==> src/rtl/univ_shift_reg_n.sv <==
// W-bit universal shift register: single-cycle LOAD/CLEAR/NOP and multi-step
// shift/rotate/arithmetic-shift, one bit per clock, with a start/busy/done handshake.
module univ_shift_reg_n #(
  parameter  int W  = 8,
  localparam int AW = $clog2(W + 1)
) (
  input  logic          clk,
  input  logic          rst,
  input  logic          start,
  input  logic [2:0]    op,
  input  logic [AW-1:0] amt,
  input  logic [W-1:0]  din,
  input  logic          lsi,
  input  logic          rsi,
  input  logic          hold,
  output logic [W-1:0]  q,
  output logic          so_msb,
  output logic          so_lsb,
  output logic          busy,
  output logic          done
);

  localparam logic [2:0] OP_NOP   = 3'b000;
  localparam logic [2:0] OP_SHL   = 3'b001;
  localparam logic [2:0] OP_SHR   = 3'b010;
  localparam logic [2:0] OP_ROL   = 3'b011;
  localparam logic [2:0] OP_ROR   = 3'b100;
  localparam logic [2:0] OP_ASR   = 3'b101;
  localparam logic [2:0] OP_LOAD  = 3'b110;
  localparam logic [2:0] OP_CLEAR = 3'b111;

  typedef enum logic {IDLE, RUN} state_t;

  state_t        state, state_n;
  logic [AW-1:0] cnt, cnt_n;
  logic [2:0]    op_r, op_n;
  logic [W-1:0]  q_n;
  logic          done_n;
  logic [AW-1:0] amt_c;

  // One single-bit step of the latched operation.
  function automatic logic [W-1:0] shift_step(input logic [2:0] o, input logic [W-1:0] v,
                                              input logic l, input logic r);
    logic signed [W-1:0] sv;
    logic [W-1:0]        res;
    sv  = v;
    res = v;
    case (o)
      OP_SHL:  res = {v[W-2:0], l};
      OP_SHR:  res = {r, v[W-1:1]};
      OP_ROL:  res = {v[W-2:0], v[W-1]};
      OP_ROR:  res = {v[0], v[W-1:1]};
      OP_ASR:  res = sv >>> 1;
      default: res = v;
    endcase
    return res;
  endfunction

  // Step counts beyond the register width are clamped to W.
  assign amt_c = (amt > AW'(W)) ? AW'(W) : amt;

  always_comb begin
    state_n = state;
    cnt_n   = cnt;
    op_n    = op_r;
    q_n     = q;
    done_n  = 1'b0;
    case (state)
      IDLE: begin
        if (start) begin
          case (op)
            OP_NOP:   done_n = 1'b1;
            OP_LOAD:  begin q_n = din; done_n = 1'b1; end
            OP_CLEAR: begin q_n = '0;  done_n = 1'b1; end
            default: begin
              op_n = op;
              if (amt_c == '0) begin
                done_n = 1'b1;
              end else begin
                cnt_n   = amt_c;
                state_n = RUN;
              end
            end
          endcase
        end
      end
      RUN: begin
        if (!hold) begin
          q_n   = shift_step(op_r, q, lsi, rsi);
          cnt_n = cnt - AW'(1);
          if (cnt == AW'(1)) begin
            state_n = IDLE;
            done_n  = 1'b1;
          end
        end
      end
      default: state_n = IDLE;
    endcase
  end

  always_ff @(posedge clk or posedge rst) begin
    if (rst) begin
      state <= IDLE;
      cnt   <= '0;
      op_r  <= OP_NOP;
      q     <= '0;
      done  <= 1'b0;
    end else begin
      state <= state_n;
      cnt   <= cnt_n;
      op_r  <= op_n;
      q     <= q_n;
      done  <= done_n;
    end
  end

  assign busy   = (state == RUN);
  assign so_msb = q[W-1];
  assign so_lsb = q[0];

endmodule

==> config.mk <==
export PLATFORM = asap7
export DESIGN_NAME = univ_shift_reg_n
export DESIGN_NICKNAME = d
export VERILOG_FILES = /design/src/rtl/univ_shift_reg_n.sv
export SDC_FILE = /design/constraint.sdc
export NUM_CORES = 1
export LEC_CHECK = 0
export ABC_AREA = 0
export BUFFER_PORTS_ARGS = -buffer_cell BUFx2_ASAP7_75t_R
export CAP_MARGIN = 20
export CORE_ASPECT_RATIO = 1.2
export CORE_MARGIN = 2
export CORE_UTILIZATION = 42
export CORNER = TC
export DETAILED_ROUTE_END_ITERATION = 10
export MAX_ROUTING_LAYER = M5
export PLACE_DENSITY = 0.66
export SYNTH_ARGS = -nofsm -noshare
export SYNTH_HDL_FRONTEND = slang
export SYNTH_SLANG_ARGS = --single-unit
==> constraint.sdc <==
# times in ps, capacitances in fF
create_clock -name clk -period 270 [get_ports clk]
set_clock_uncertainty 5 [all_clocks]
set_input_delay 54 -clock clk [delete_from_list [all_inputs] [get_ports clk]]
set_output_delay 54 -clock clk [all_outputs]
set_load 5 [all_outputs]
# Word-level counts from Yosys, hierarchy flattened
# Cells that the tools add are included.
# Widths: inputs -> output; s select.
# classes
add_sub_neg,1
n_lt_le_gt_ge,1
eq_ne,16
muxes,23
bitwise_logic,2
n_reduce_logical,7
# ops
operator,count
$pmux 8 s5,1
$pmux 8 s2,2
$mux 4,5
$mux 8,2
$eq 3x3->1 const B,4
$mux 1,10
$ne 2x2->1 const B,5
$pmux 4 s2,1
$reduce_and 4->1,2
$eq 3x2->1 const B,2
$ne 6x1->1 const B,1
$ne 5x1->1 const B,1
$reduce_and 5->1,1
$eq 4x1->1 const B,1
$gt 4x4->1 const B,1
$logic_not 4->1,1
$pmux 1 s2,2
$sub 4x1->4 const B,1
$eq 3x1->1 const B,1
$logic_not 3->1,1
$ne 3x1->1 const B,1
$reduce_and 3->1,1
$reduce_or 3->1,1
$not 1->1,2
# totals
register_bits,17
out_inout_bits,12

# Longest topological paths before layout
# Gate-level depths: netlist of the first run.
# depth
ltp_word,7
ltp_mapped,7

# Worst setup path after synthesis of the first run
# OpenSTA, ideal clock, no wires.
# synth_timing
path_kind,register -> register
startpoint,register op_r[2]
endpoint,register q[0]
setup_ps,28.5
t_arrival_ps,218.5
t_required_ps,236.5
setup_slack_ps,18.0
path_stages_with_launch,7
period_less_slack_ps,252.0
cell_sequence,DFFASRHQNx1 OR2x2 OA21x2 OAI22x1 BUFx6f AOI21x1 AOI22x1
# synth_between
elab_chain_len,4
elab_cells_between_ends,10
cone_classes,eq/ne: 6; mux: 3; reduce/logical: 1
# synth_lines
item,line_no,text
from (decl),36,"logic [2:0] op_r, op_n;"
from (signal assigned),111,op_r <= op_n;
"$eq 3x3->1, or another cell as far along",48,case (o)
$pmux 8 s5,48,
$mux 8,88,if (!hold) begin
$pmux 8 s2,68,case (state)
to (signal assigned),112,q <= q_n;
to (decl),16,"output logic [W-1:0] q,"
# Parallel ways exist; a longest one is shown, timed or not. The select of a mux whose other input is x is not followed.
# A chain may end at the register's enable or synchronous reset.

# Worst setup path in the final report of the first run
# layout_timing
startpoint,"register state, in the netlist busy"
endpoint,register q[2]
# layout_between
elab_chain_len,3
elab_cells_between_ends,7
cone_classes,eq/ne: 4; mux: 1; bitwise: 1; reduce/logical: 1
# layout_lines
item,line_no,text
from (decl),34,"state_t state, state_n;"
from (signal assigned),109,state <= state_n;
$not 1->1 (no source line),-,
$ne 3x1->1 (no source line) / $ne 2x2->1 (equally long branches),-,
$reduce_and 4->1 (no source line),-,
# Parallel ways exist; a longest one is shown, timed or not.

==> qor.txt, run 1 <==
status - finished clean
worst slew pin tran - 146 ps
total CTS buffers - 3
register bit total from synthesis - 17
WL final - 403 um
clk sink count - 17
Slew HR - 0.544
largest area contributor in the netlist - DFFASRHQNx1
H-tree depth - 1
Compound-Gate Fraction of Synth Area - 0.300
XOR/XNOR Fraction of Synth Area - 0.0353
drt pass-1 iters - 2
Setup Viol. Count Final - 0
Synth Instances - 140
type of the worst min-delay path - in -> reg
Core ar. - 41.7 um2
vias in the first global route - 1355
Clock Path Buffers - 2
mapped cell area - 18.2 um2
WHS - 24.2 ps
final instance area - 23.1 um2
Leak - 15.3 nW
CTS Hold Bufs - 0
CTS clk-pin slew, worst paths - 30 ps
Die H - 11.2 um
GRT Residual Overflow - 0
VDD IR max - 4.36 mV
warnings from Yosys - 1
Seq pwr share - 0.260
final std cells w/o fill - 246
period utilisation layout - 0.964
most common cell after layout, fill and taps aside - BUFx2
Area after DPL - 22.2 um2
WP data required - 291 ps
I/O Buffers - 32
die width - 10.0 um
startpoint type of the worst setup path - register
Reg2Reg Depth - 8
M3 WL post-DR - 197 um
Root Driver - BUFx2
largest net degree at the start of global routing - 18
slowest CP cell - DFFASRHQNx1
HPWL Detailed - 329 um
Crit path max-delay family - buffers and inverters
GRT Util Overall - 0.0579
M4 Wirelength - 34 um
area growth from synthesis to layout - 27.4%
die area - 112 um2
initial core utilization - 0.436
Final Max Tran Viols - 0
Clock Latency Late Sink - 45 ps
Most common cell on crit path - BUFx3
num rows - 26
via count - 1433
most frequent cells in the layout - BUFx2 (37), NAND2x1 (21), INVx1 (17), DFFASRHQNx1 (17), TIEHIx1 (17)
Setup CP Type - reg -> reg
CP Depth - 8
DR iter-0 viols - 14
worst path bufs/invs - 3
Net Sw Power - 0.000303 W
post-layout min period - 260 ps
main combinational cell family by area after synthesis - compound AO/OA/AOI/OAI gates
CTS tree - built
Data arrival, critical path - 281 ps
setup TNS - 0 ps
Switching Fraction - 0.467
crit path cell chain - BUFx3, BUFx3, NAND2x1, NOR2x1, OAI22x1, BUFx6f, AOI21x1, AOI22x1
placed insts - 235
DRC viols - 0
Worst Setup SP - busy
io pins - 33
hold_sp - din[1]
Yosys cell types - 27
Int Pwr - 0.000345 W
Layout Nets - 216
Avg Cell Area, Syn - 0.130 um2
area share of and/or/nand/nor cells after synthesis - 0.212
wire length on M2 - 153 um
Final Hold Viols - 0
Hold Crit Depth - 3
reg2reg start - busy
top cell type's share of synthesized area - 0.355
global-route wire length before repair - 642 um
Max-Cap Viols - 0
Max Fclk - 3.84 GHz
post-synthesis sequential area ratio - 0.355
Clock power frac - 0.059
Worst path max stage delay - 69 ps
RSZ-0062 raised after global routing - no
Worst Setup End Kind - register
pwr/cell area - 28000 nW/um2
Antenna Nets Post-Route - 0
fraction of layout cells with a size suffix above 1 - 0.345
Via density - 5.83
synthesized-area fraction occupied by adder cells - 0
most area-consuming cells after synthesis - DFFASRHQNx1 (35%), NAND2x1 (10%), AOI21x1 (6.4%)
Final GP Congestion - 0.583
WL/cell - 1.64 um
Pwr Total - 0.000648 W
worst-path fanout max - 14
antenna cells - 0
Comb pwr share - 0.681
post_cts resized - 0
## layer usage
layer / global-route usage / vias to the layer above / share of wire
M6: - / 0 / 0
M1: - / 564 / -
M2: 0.0952 / 774 / 0.38
M3: 0.0899 / 77 / 0.49
M7: - / - / 0
M5: 0.0153 / 0 / 0.042
M4: 0.0149 / 18 / 0.084
## worst reg2reg max path, delay by kind of cell (launching register included)
kind	cells	stage delay (ps)
compound gates	3	55
flops	1	69
simple gates	2	40
buf+inv	3	75
## power by group through the flow
stage	combinational, W	sequential, W	clock [W]
after floorplan	0.000381	0.000162	0
after global placement	0.000417	0.000170	0
after detailed placement	0.000422	0.000171	0
after CTS	0.000431	0.000168	0.0000393
after global routing	0.000461	0.000171	0.0000410
final	0.000441	0.000168	0.0000383
## synthesized netlist by cell type
| library cell | count |
|---|---|
| AND2x2 | 2 |
| AND3x1 | 9 |
| AND5x1 | 1 |
| AO21x1 | 12 |
| AO221x1 | 1 |
| AO22x1 | 1 |
| AOI21x1 | 10 |
| AOI22x1 | 7 |
| BUFx2 | 4 |
| BUFx3 | 1 |
| BUFx5 | 1 |
| BUFx6f | 3 |
| DFFASRHQNx1 | 17 |
| INVx1 | 17 |
| INVx2 | 1 |
| NAND2x1 | 21 |
| NOR2x1 | 3 |
| OA211x2 | 1 |
| OA21x2 | 9 |
| OAI21x1 | 4 |
| OAI22x1 | 3 |
| OR2x2 | 3 |
| OR3x1 | 1 |
| OR4x1 | 2 |
| OR5x1 | 1 |
| TIEHIx1 | 1 |
| XNOR2x2 | 4 |
## layout make-up
class                      instances  area, um2
fill                             243       18.6
sequential                        17       6.44
tie                               17      0.744
multi-input combinational         95       9.94
timing repair buffer              43       3.40
clock buffer                       4      0.292
tap                               52       1.52
inverter                          18      0.802
## stage by stage
step | utilization | worst slack (ps)
finish | 0.555 | 9.83
global route | 0.555 | 0.164
CTS | 0.547 | 2.91
detailed placement | 0.534 | 18.8
global placement | 0.534 | 21.8
floorplan | - | 18.0
## sequential cells by signal, summed over array words and instances (netlist names)
register / flops
q: 8
cnt: 4
op_r: 3
busy: 1
done: 1
## worst paths after layout
path                             end  slack (ps)
worst max register to register  q[2]          10
min in group asynchronous       q[5]          34
worst min register to register  q[1]          52
max in group asynchronous       q[0]         198
worst max-delay path            q[2]          10
worst min-delay path            q[1]          24
## repair_timing
action | CTS | global route
pin swaps | 0 | 0
gates cloned | 1 | 0
setup endpoints to repair | 1 | 1
setup buffers | 2 | 4
## logic make-up after synthesis
| kind of cell | after synthesis |
|---|---|
| buffers and inverters | 27 |
| AO/OA/AOI/OAI | 48 |
| AND/OR/NAND/NOR | 43 |
| other | 1 |
| XOR/XNOR | 4 |
| flip-flops | 17 |
Note: power is estimated with default switching activity, not from simulation.
==> inputs of run 2 (changes only) <==
Settings changed: BUFFER_PORTS_ARGS -buffer_cell BUFx2_ASAP7_75t_R to -buffer_cell BUFx4_ASAP7_75t_R, REMOVE_ABC_BUFFERS from default to 1.
==> qor.txt, run 2 (synthesis gave the netlist of run 1 again) <==
WL/cell - 1.67 um (+2.0%)
die area - 112 um2 (unchanged)
crit path cell chain - BUFx6f, INVx2, BUFx4
Worst path max stage delay - 74 ps (+5 ps)
Worst Setup End Kind - output pin
Final GP Congestion - 0.559 (-4.1%)
startpoint type of the worst setup path - register
clk sink count - 17 (unchanged)
dpl ws - 18.3 ps (-0.526 ps)
RSZ-0062 raised after global routing - no
antenna cells - 0 (unchanged)
worst-path fanout max - 6 (-8)
worst slew pin tran - 145 ps (-0.677 ps)
Leak - 17.2 nW (+13%)
most common cell after layout, fill and taps aside - BUFx4
io pins - 33 (unchanged)
type of the worst min-delay path - in -> reg
HPWL Detailed - 325 um (-1.2%)
largest net degree at the start of global routing - 22 (+4)
Hold Crit Depth - 3 (unchanged)
Biggest register - q
drt pass-1 iters - 3 (+1)
I/O Buffers - 32 (unchanged)
setup TNS - 0 ps (unchanged)
CTS clk-pin slew, worst paths - 33 ps (+2 ps)
Setup Viol. Count Final - 0 (unchanged)
Crit path max-delay family - buffers and inverters
most frequent cells in the layout - BUFx4 (32), NAND2x1 (21), INVx1 (17), DFFASRHQNx1 (17), TIEHIx1 (17)
status - finished clean
WL final - 411 um (+2.0%)
Max Fclk - 3.86 GHz (+0.51%)
vias in the first global route - 1360 (+0.37%)
die width - 10.0 um (unchanged)
GRT Util Overall - 0.0580 (about the same)
period utilisation layout - 0.959 (-0.00493)
CTS Hold Bufs - 0 (unchanged)
GRT Residual Overflow - 0 (unchanged)
Die H - 11.2 um (unchanged)
WHS - 28.9 ps (+4.76 ps)
Max-Cap Viols - 0 (unchanged)
Final Hold Viols - 0 (unchanged)
Setup CP Type - reg -> out
Clock Path Buffers - 2 (unchanged)
CTS tree - built
Data arrival, critical path - 200 ps (-82 ps)
post-layout min period - 259 ps (-1.33 ps)
Clock Latency Late Sink - 46 ps (about the same)
Core ar. - 41.7 um2 (unchanged)
DR iter-0 viols - 13 (-1)
via count - 1431 (-0.14%)
Slew HR - 0.546 (+0.00211)
Final Max Tran Viols - 0 (unchanged)
total CTS buffers - 3 (unchanged)
Via density - 5.82 (-0.14%)
Layout Nets - 216 (unchanged)
slowest CP cell - DFFASRHQNx1
worst path bufs/invs - 3 (unchanged)
DRC viols - 0 (unchanged)
Root Driver - BUFx2
CP Depth - 3 (-5)
largest registers - q: 8 flops, cnt: 4 flops, op_r: 3 flops
initial core utilization - 0.436 (unchanged)
pwr/cell area - 28100 nW/um2 (+0.38%)
Reg2Reg Depth - 7 (-1)
fraction of layout cells with a size suffix above 1 - 0.345 (unchanged)
num rows - 26 (unchanged)
post_cts resized - 0 (unchanged)
VDD IR max - 4.45 mV (+2.1%)
WP data required - 211 ps (-80 ps)
Antenna Nets Post-Route - 0 (unchanged)
global-route wire length before repair - 646 um (+0.62%)
area growth from synthesis to layout - 33.2%
Largest register FFs - 8 (unchanged)
H-tree depth - 1 (unchanged)
final worst slack - 11.2 ps (+1.33 ps)
run 2: cell count changes in the layout (fill, tap and decap cells not counted):
cell	previous run	this run
BUFx2	37	4
BUFx4	0	32
BUFx10	0	1
run 2: layer usage:
layer,routed length (um),share of wire,vias to the layer above,track usage
M7,0,0,-,-
M6,0,0,0,-
M5,24,0.058,0,0.0176
M4,32,0.078,23,0.0160
M3,208,0.51,72,0.0891
M2,145,0.35,772,0.0935
M1,-,-,564,-
run 2: cell type report:
| type | instances | area (um2) |
|---|---|---|
| Multi-Input combinational cell | 95 | 9.94 |
| Tap cell | 52 | 1.52 |
| Fill cell | 242 | 17.5 |
| Clock buffer | 4 | 0.423 |
| Sequential cell | 17 | 6.44 |
| Tie cell | 17 | 0.744 |
| Timing Repair Buffer | 43 | 4.33 |
| Inverter | 18 | 0.802 |
run 2: worst paths after layout:
check,startpoint,to,slack (ps)
min reg2reg,q[0],q[0],52
min,din[6],q[6],29
min in group asynchronous,rst,cnt[3],40
max reg2reg,busy,q[4],20
max,busy,busy,11
max in group asynchronous,rst,q[0],192
run 2: per-stage QoR:
step / cells / utilization / power, W / area, um2
final: 246 / 0.580 / 0.000680 / 24.2
after detailed placement: 235 / 0.556 / 0.000612 / 23.2
after floorplan: 147 / - / 0.000514 / 17.9
after global placement: 235 / 0.556 / 0.000606 / 23.2
after CTS: 240 / 0.568 / 0.000665 / 23.7
after global routing: 246 / 0.580 / 0.000706 / 24.2
run 2: timing repair:
| action | in CTS | in global routing |
|---|---|---|
| hold endpoints to repair | 0 | 0 |
| setup endpoints to repair | 1 | 1 |
| setup buffers | 1 | 5 |
| gates cloned | 0 | 1 |
run 2: worst min-delay path: stages:
cell and delay [ps]:
BUFx4 22, AOI21x1 12, AOI22x1 10
run 2: power breakdown:
| part | switching, W | total, W | internal (W) | leakage (nW) |
|---|---|---|---|---|
| Sequential | 0.0000366 | 0.000166 | 0.000129 | 3.10 |
| Combinational | 0.000243 | 0.000462 | 0.000218 | 13.6 |
| Clock | 0.0000252 | 0.0000522 | 0.0000270 | 0.512 |
| Total | 0.000305 | 0.000680 | 0.000375 | 17.2 |
==> inputs of run 3 (changes only) <==
Settings changed: SETUP_SLACK_MARGIN from default to 40.0.
==> qor.txt, run 3 (synthesis gave the netlist of run 1 again) <==
worst slew pin tran - 147 ps (+1.31 ps)
Leak - 22.3 nW (+29%)
Biggest register - q
startpoint type of the worst setup path - register
I/O Buffers - 32 (unchanged)
Root Driver - BUFx2
WL final - 458 um (+11%)
num rows - 26 (unchanged)
fraction of layout cells with a size suffix above 1 - 0.495 (+0.150)
HPWL Detailed - 325 um (unchanged)
Max Fclk - 4.17 GHz (+8.0%)
vias in the first global route - 1492 (+9.7%)
Setup CP Type - reg -> out
DR iter-0 viols - 14 (+1)
Max-Cap Viols - 0 (unchanged)
largest net degree at the start of global routing - 18 (-18%)
CTS clk-pin slew, worst paths - 34 ps (about the same)
Setup Viol. Count Final - 0 (unchanged)
area growth from synthesis to layout - 53.7%
Clock Path Buffers - 2 (unchanged)
status - finished clean
WL/cell - 1.67 um (about the same)
final core occ - 0.670 (+0.0892)
die width - 10.0 um (unchanged)
antenna cells - 0 (unchanged)
crit path cell chain - BUFx6f, INVx6, BUFx6f
worst path bufs/invs - 3 (unchanged)
total CTS buffers - 3 (unchanged)
period utilisation layout - 0.887 (-0.0713)
Largest register FFs - 8 (unchanged)
drt pass-1 iters - 3 (unchanged)
Final GP Congestion - 0.559 (unchanged)
slowest CP cell - DFFASRHQNx1
GRT Util Overall - 0.0645 (+0.00650)
pwr/cell area - 29500 nW/um2 (+4.9%)
RSZ-0062 raised after global routing - yes
Layout Nets - 244 (+13%)
H-tree depth - 1 (unchanged)
Hold Crit Depth - 3 (unchanged)
worst-path fanout max - 5 (-1)
hold_sp - din[6]
most frequent cells in the layout - BUFx3 (31), BUFx4 (29), NAND2x1 (17), DFFASRHQNx1 (17), TIEHIx1 (17)
initial core utilization - 0.436 (unchanged)
via count - 1574 (+10%)
WHS - 26.7 ps (-2.26 ps)
Clock Latency Late Sink - 46 ps (about the same)
Slew HR - 0.542 (-0.00410)
Die H - 11.2 um (unchanged)
DRC viols - 0 (unchanged)
GRT Residual Overflow - 0 (unchanged)
CTS tree - built
Final Hold Viols - 0 (unchanged)
Crit path max-delay family - flip-flops
Most common cell on crit path - BUFx6f
WP data required - 211 ps (about the same)
CP Depth - 3 (unchanged)
Worst Setup SP - busy
Data arrival, critical path - 181 ps (-19 ps)
type of the worst min-delay path - in -> reg
post-layout min period - 240 ps (-19.3 ps)
Via density - 5.74 (-1.2%)
io pins - 33 (unchanged)
Antenna Nets Post-Route - 0 (unchanged)
reg2reg start - op_r[1]
largest registers - q: 8 flops, cnt: 4 flops, op_r: 3 flops
Worst path max stage delay - 75 ps (about the same)
most common cell after layout, fill and taps aside - BUFx3
setup TNS - 0 ps (unchanged)
Core ar. - 41.7 um2 (unchanged)
Reg2Reg Depth - 7 (unchanged)
clk sink count - 17 (unchanged)
Final Max Tran Viols - 0 (unchanged)
Worst Setup End Kind - output pin
global-route wire length before repair - 713 um (+10%)
die area - 112 um2 (unchanged)
VDD IR max - 5.74 mV (+29%)
-- run 3: cell types whose count changed in the layout (fill, tap and decap cells not counted), sizes merged --
| cell | change |
|---|---|
| BUF | +28 |
-- run 3: worst register-to-register path: cells and delay by family (launching register included) --
kind	cells	stage delay [ps]
compound gates	3	58
buf+inv	3	74
flops	1	73
simple gates	1	9
-- run 3: per-layer routing --
layer | up-vias | routed length (um) | global-route usage
M3 | 65 | 241 | 0.105
M4 | 21 | 30 | 0.0160
M1 | 620 | - | -
M7 | - | 0 | -
M5 | 0 | 23 | 0.0176
M2 | 868 | 163 | 0.101
M6 | 0 | 0 | -
-- run 3: area by class of cell --
class,instances,area (um2)
Timing Repair Buffer,71,7.26
Fill cell,224,13.8
Clock buffer,4,0.423
Multi-Input combinational cell,95,10.6
Sequential cell,17,6.44
Inverter,18,0.977
Tie cell,17,0.744
Tap cell,52,1.52
-- run 3: power by group --
group / switching (W) / internal (W)
sequential: 0.0000364 / 0.000129
clock: 0.0000259 / 0.0000270
combinational: 0.000288 / 0.000317
-- run 3: path summary, 6_finish.rpt --
check	end	slack, ps
max	busy	30
min	q[6]	27
max reg2reg	q[2]	31
min reg2reg	q[2]	57
max in group asynchronous	op_r[0]	192
min in group asynchronous	cnt[3]	40
-- run 3: repair_timing --
action,in CTS,in global routing
cloned,2,0
pin swaps,4,6
endpoints found under the setup margin,22,20
gates resized for setup,19,11
setup buffers,19,14
hold buffers,0,0
-- run 3: per-stage QoR --
step | worst slack (ps) | instances | power [W] | instance area (um2)
2_1_floorplan | -75.9 | 147 | 0.000514 | 17.9
3_3_place_gp | 20.6 | 235 | 0.000606 | 23.2
3_5_place_dp | 18.3 | 235 | 0.000612 | 23.2
4_1_cts | 27.8 | 260 | 0.000759 | 26.3
5_1_grt | 25.2 | 274 | 0.000851 | 27.9
6_report | 30.4 | 274 | 0.000823 | 27.9
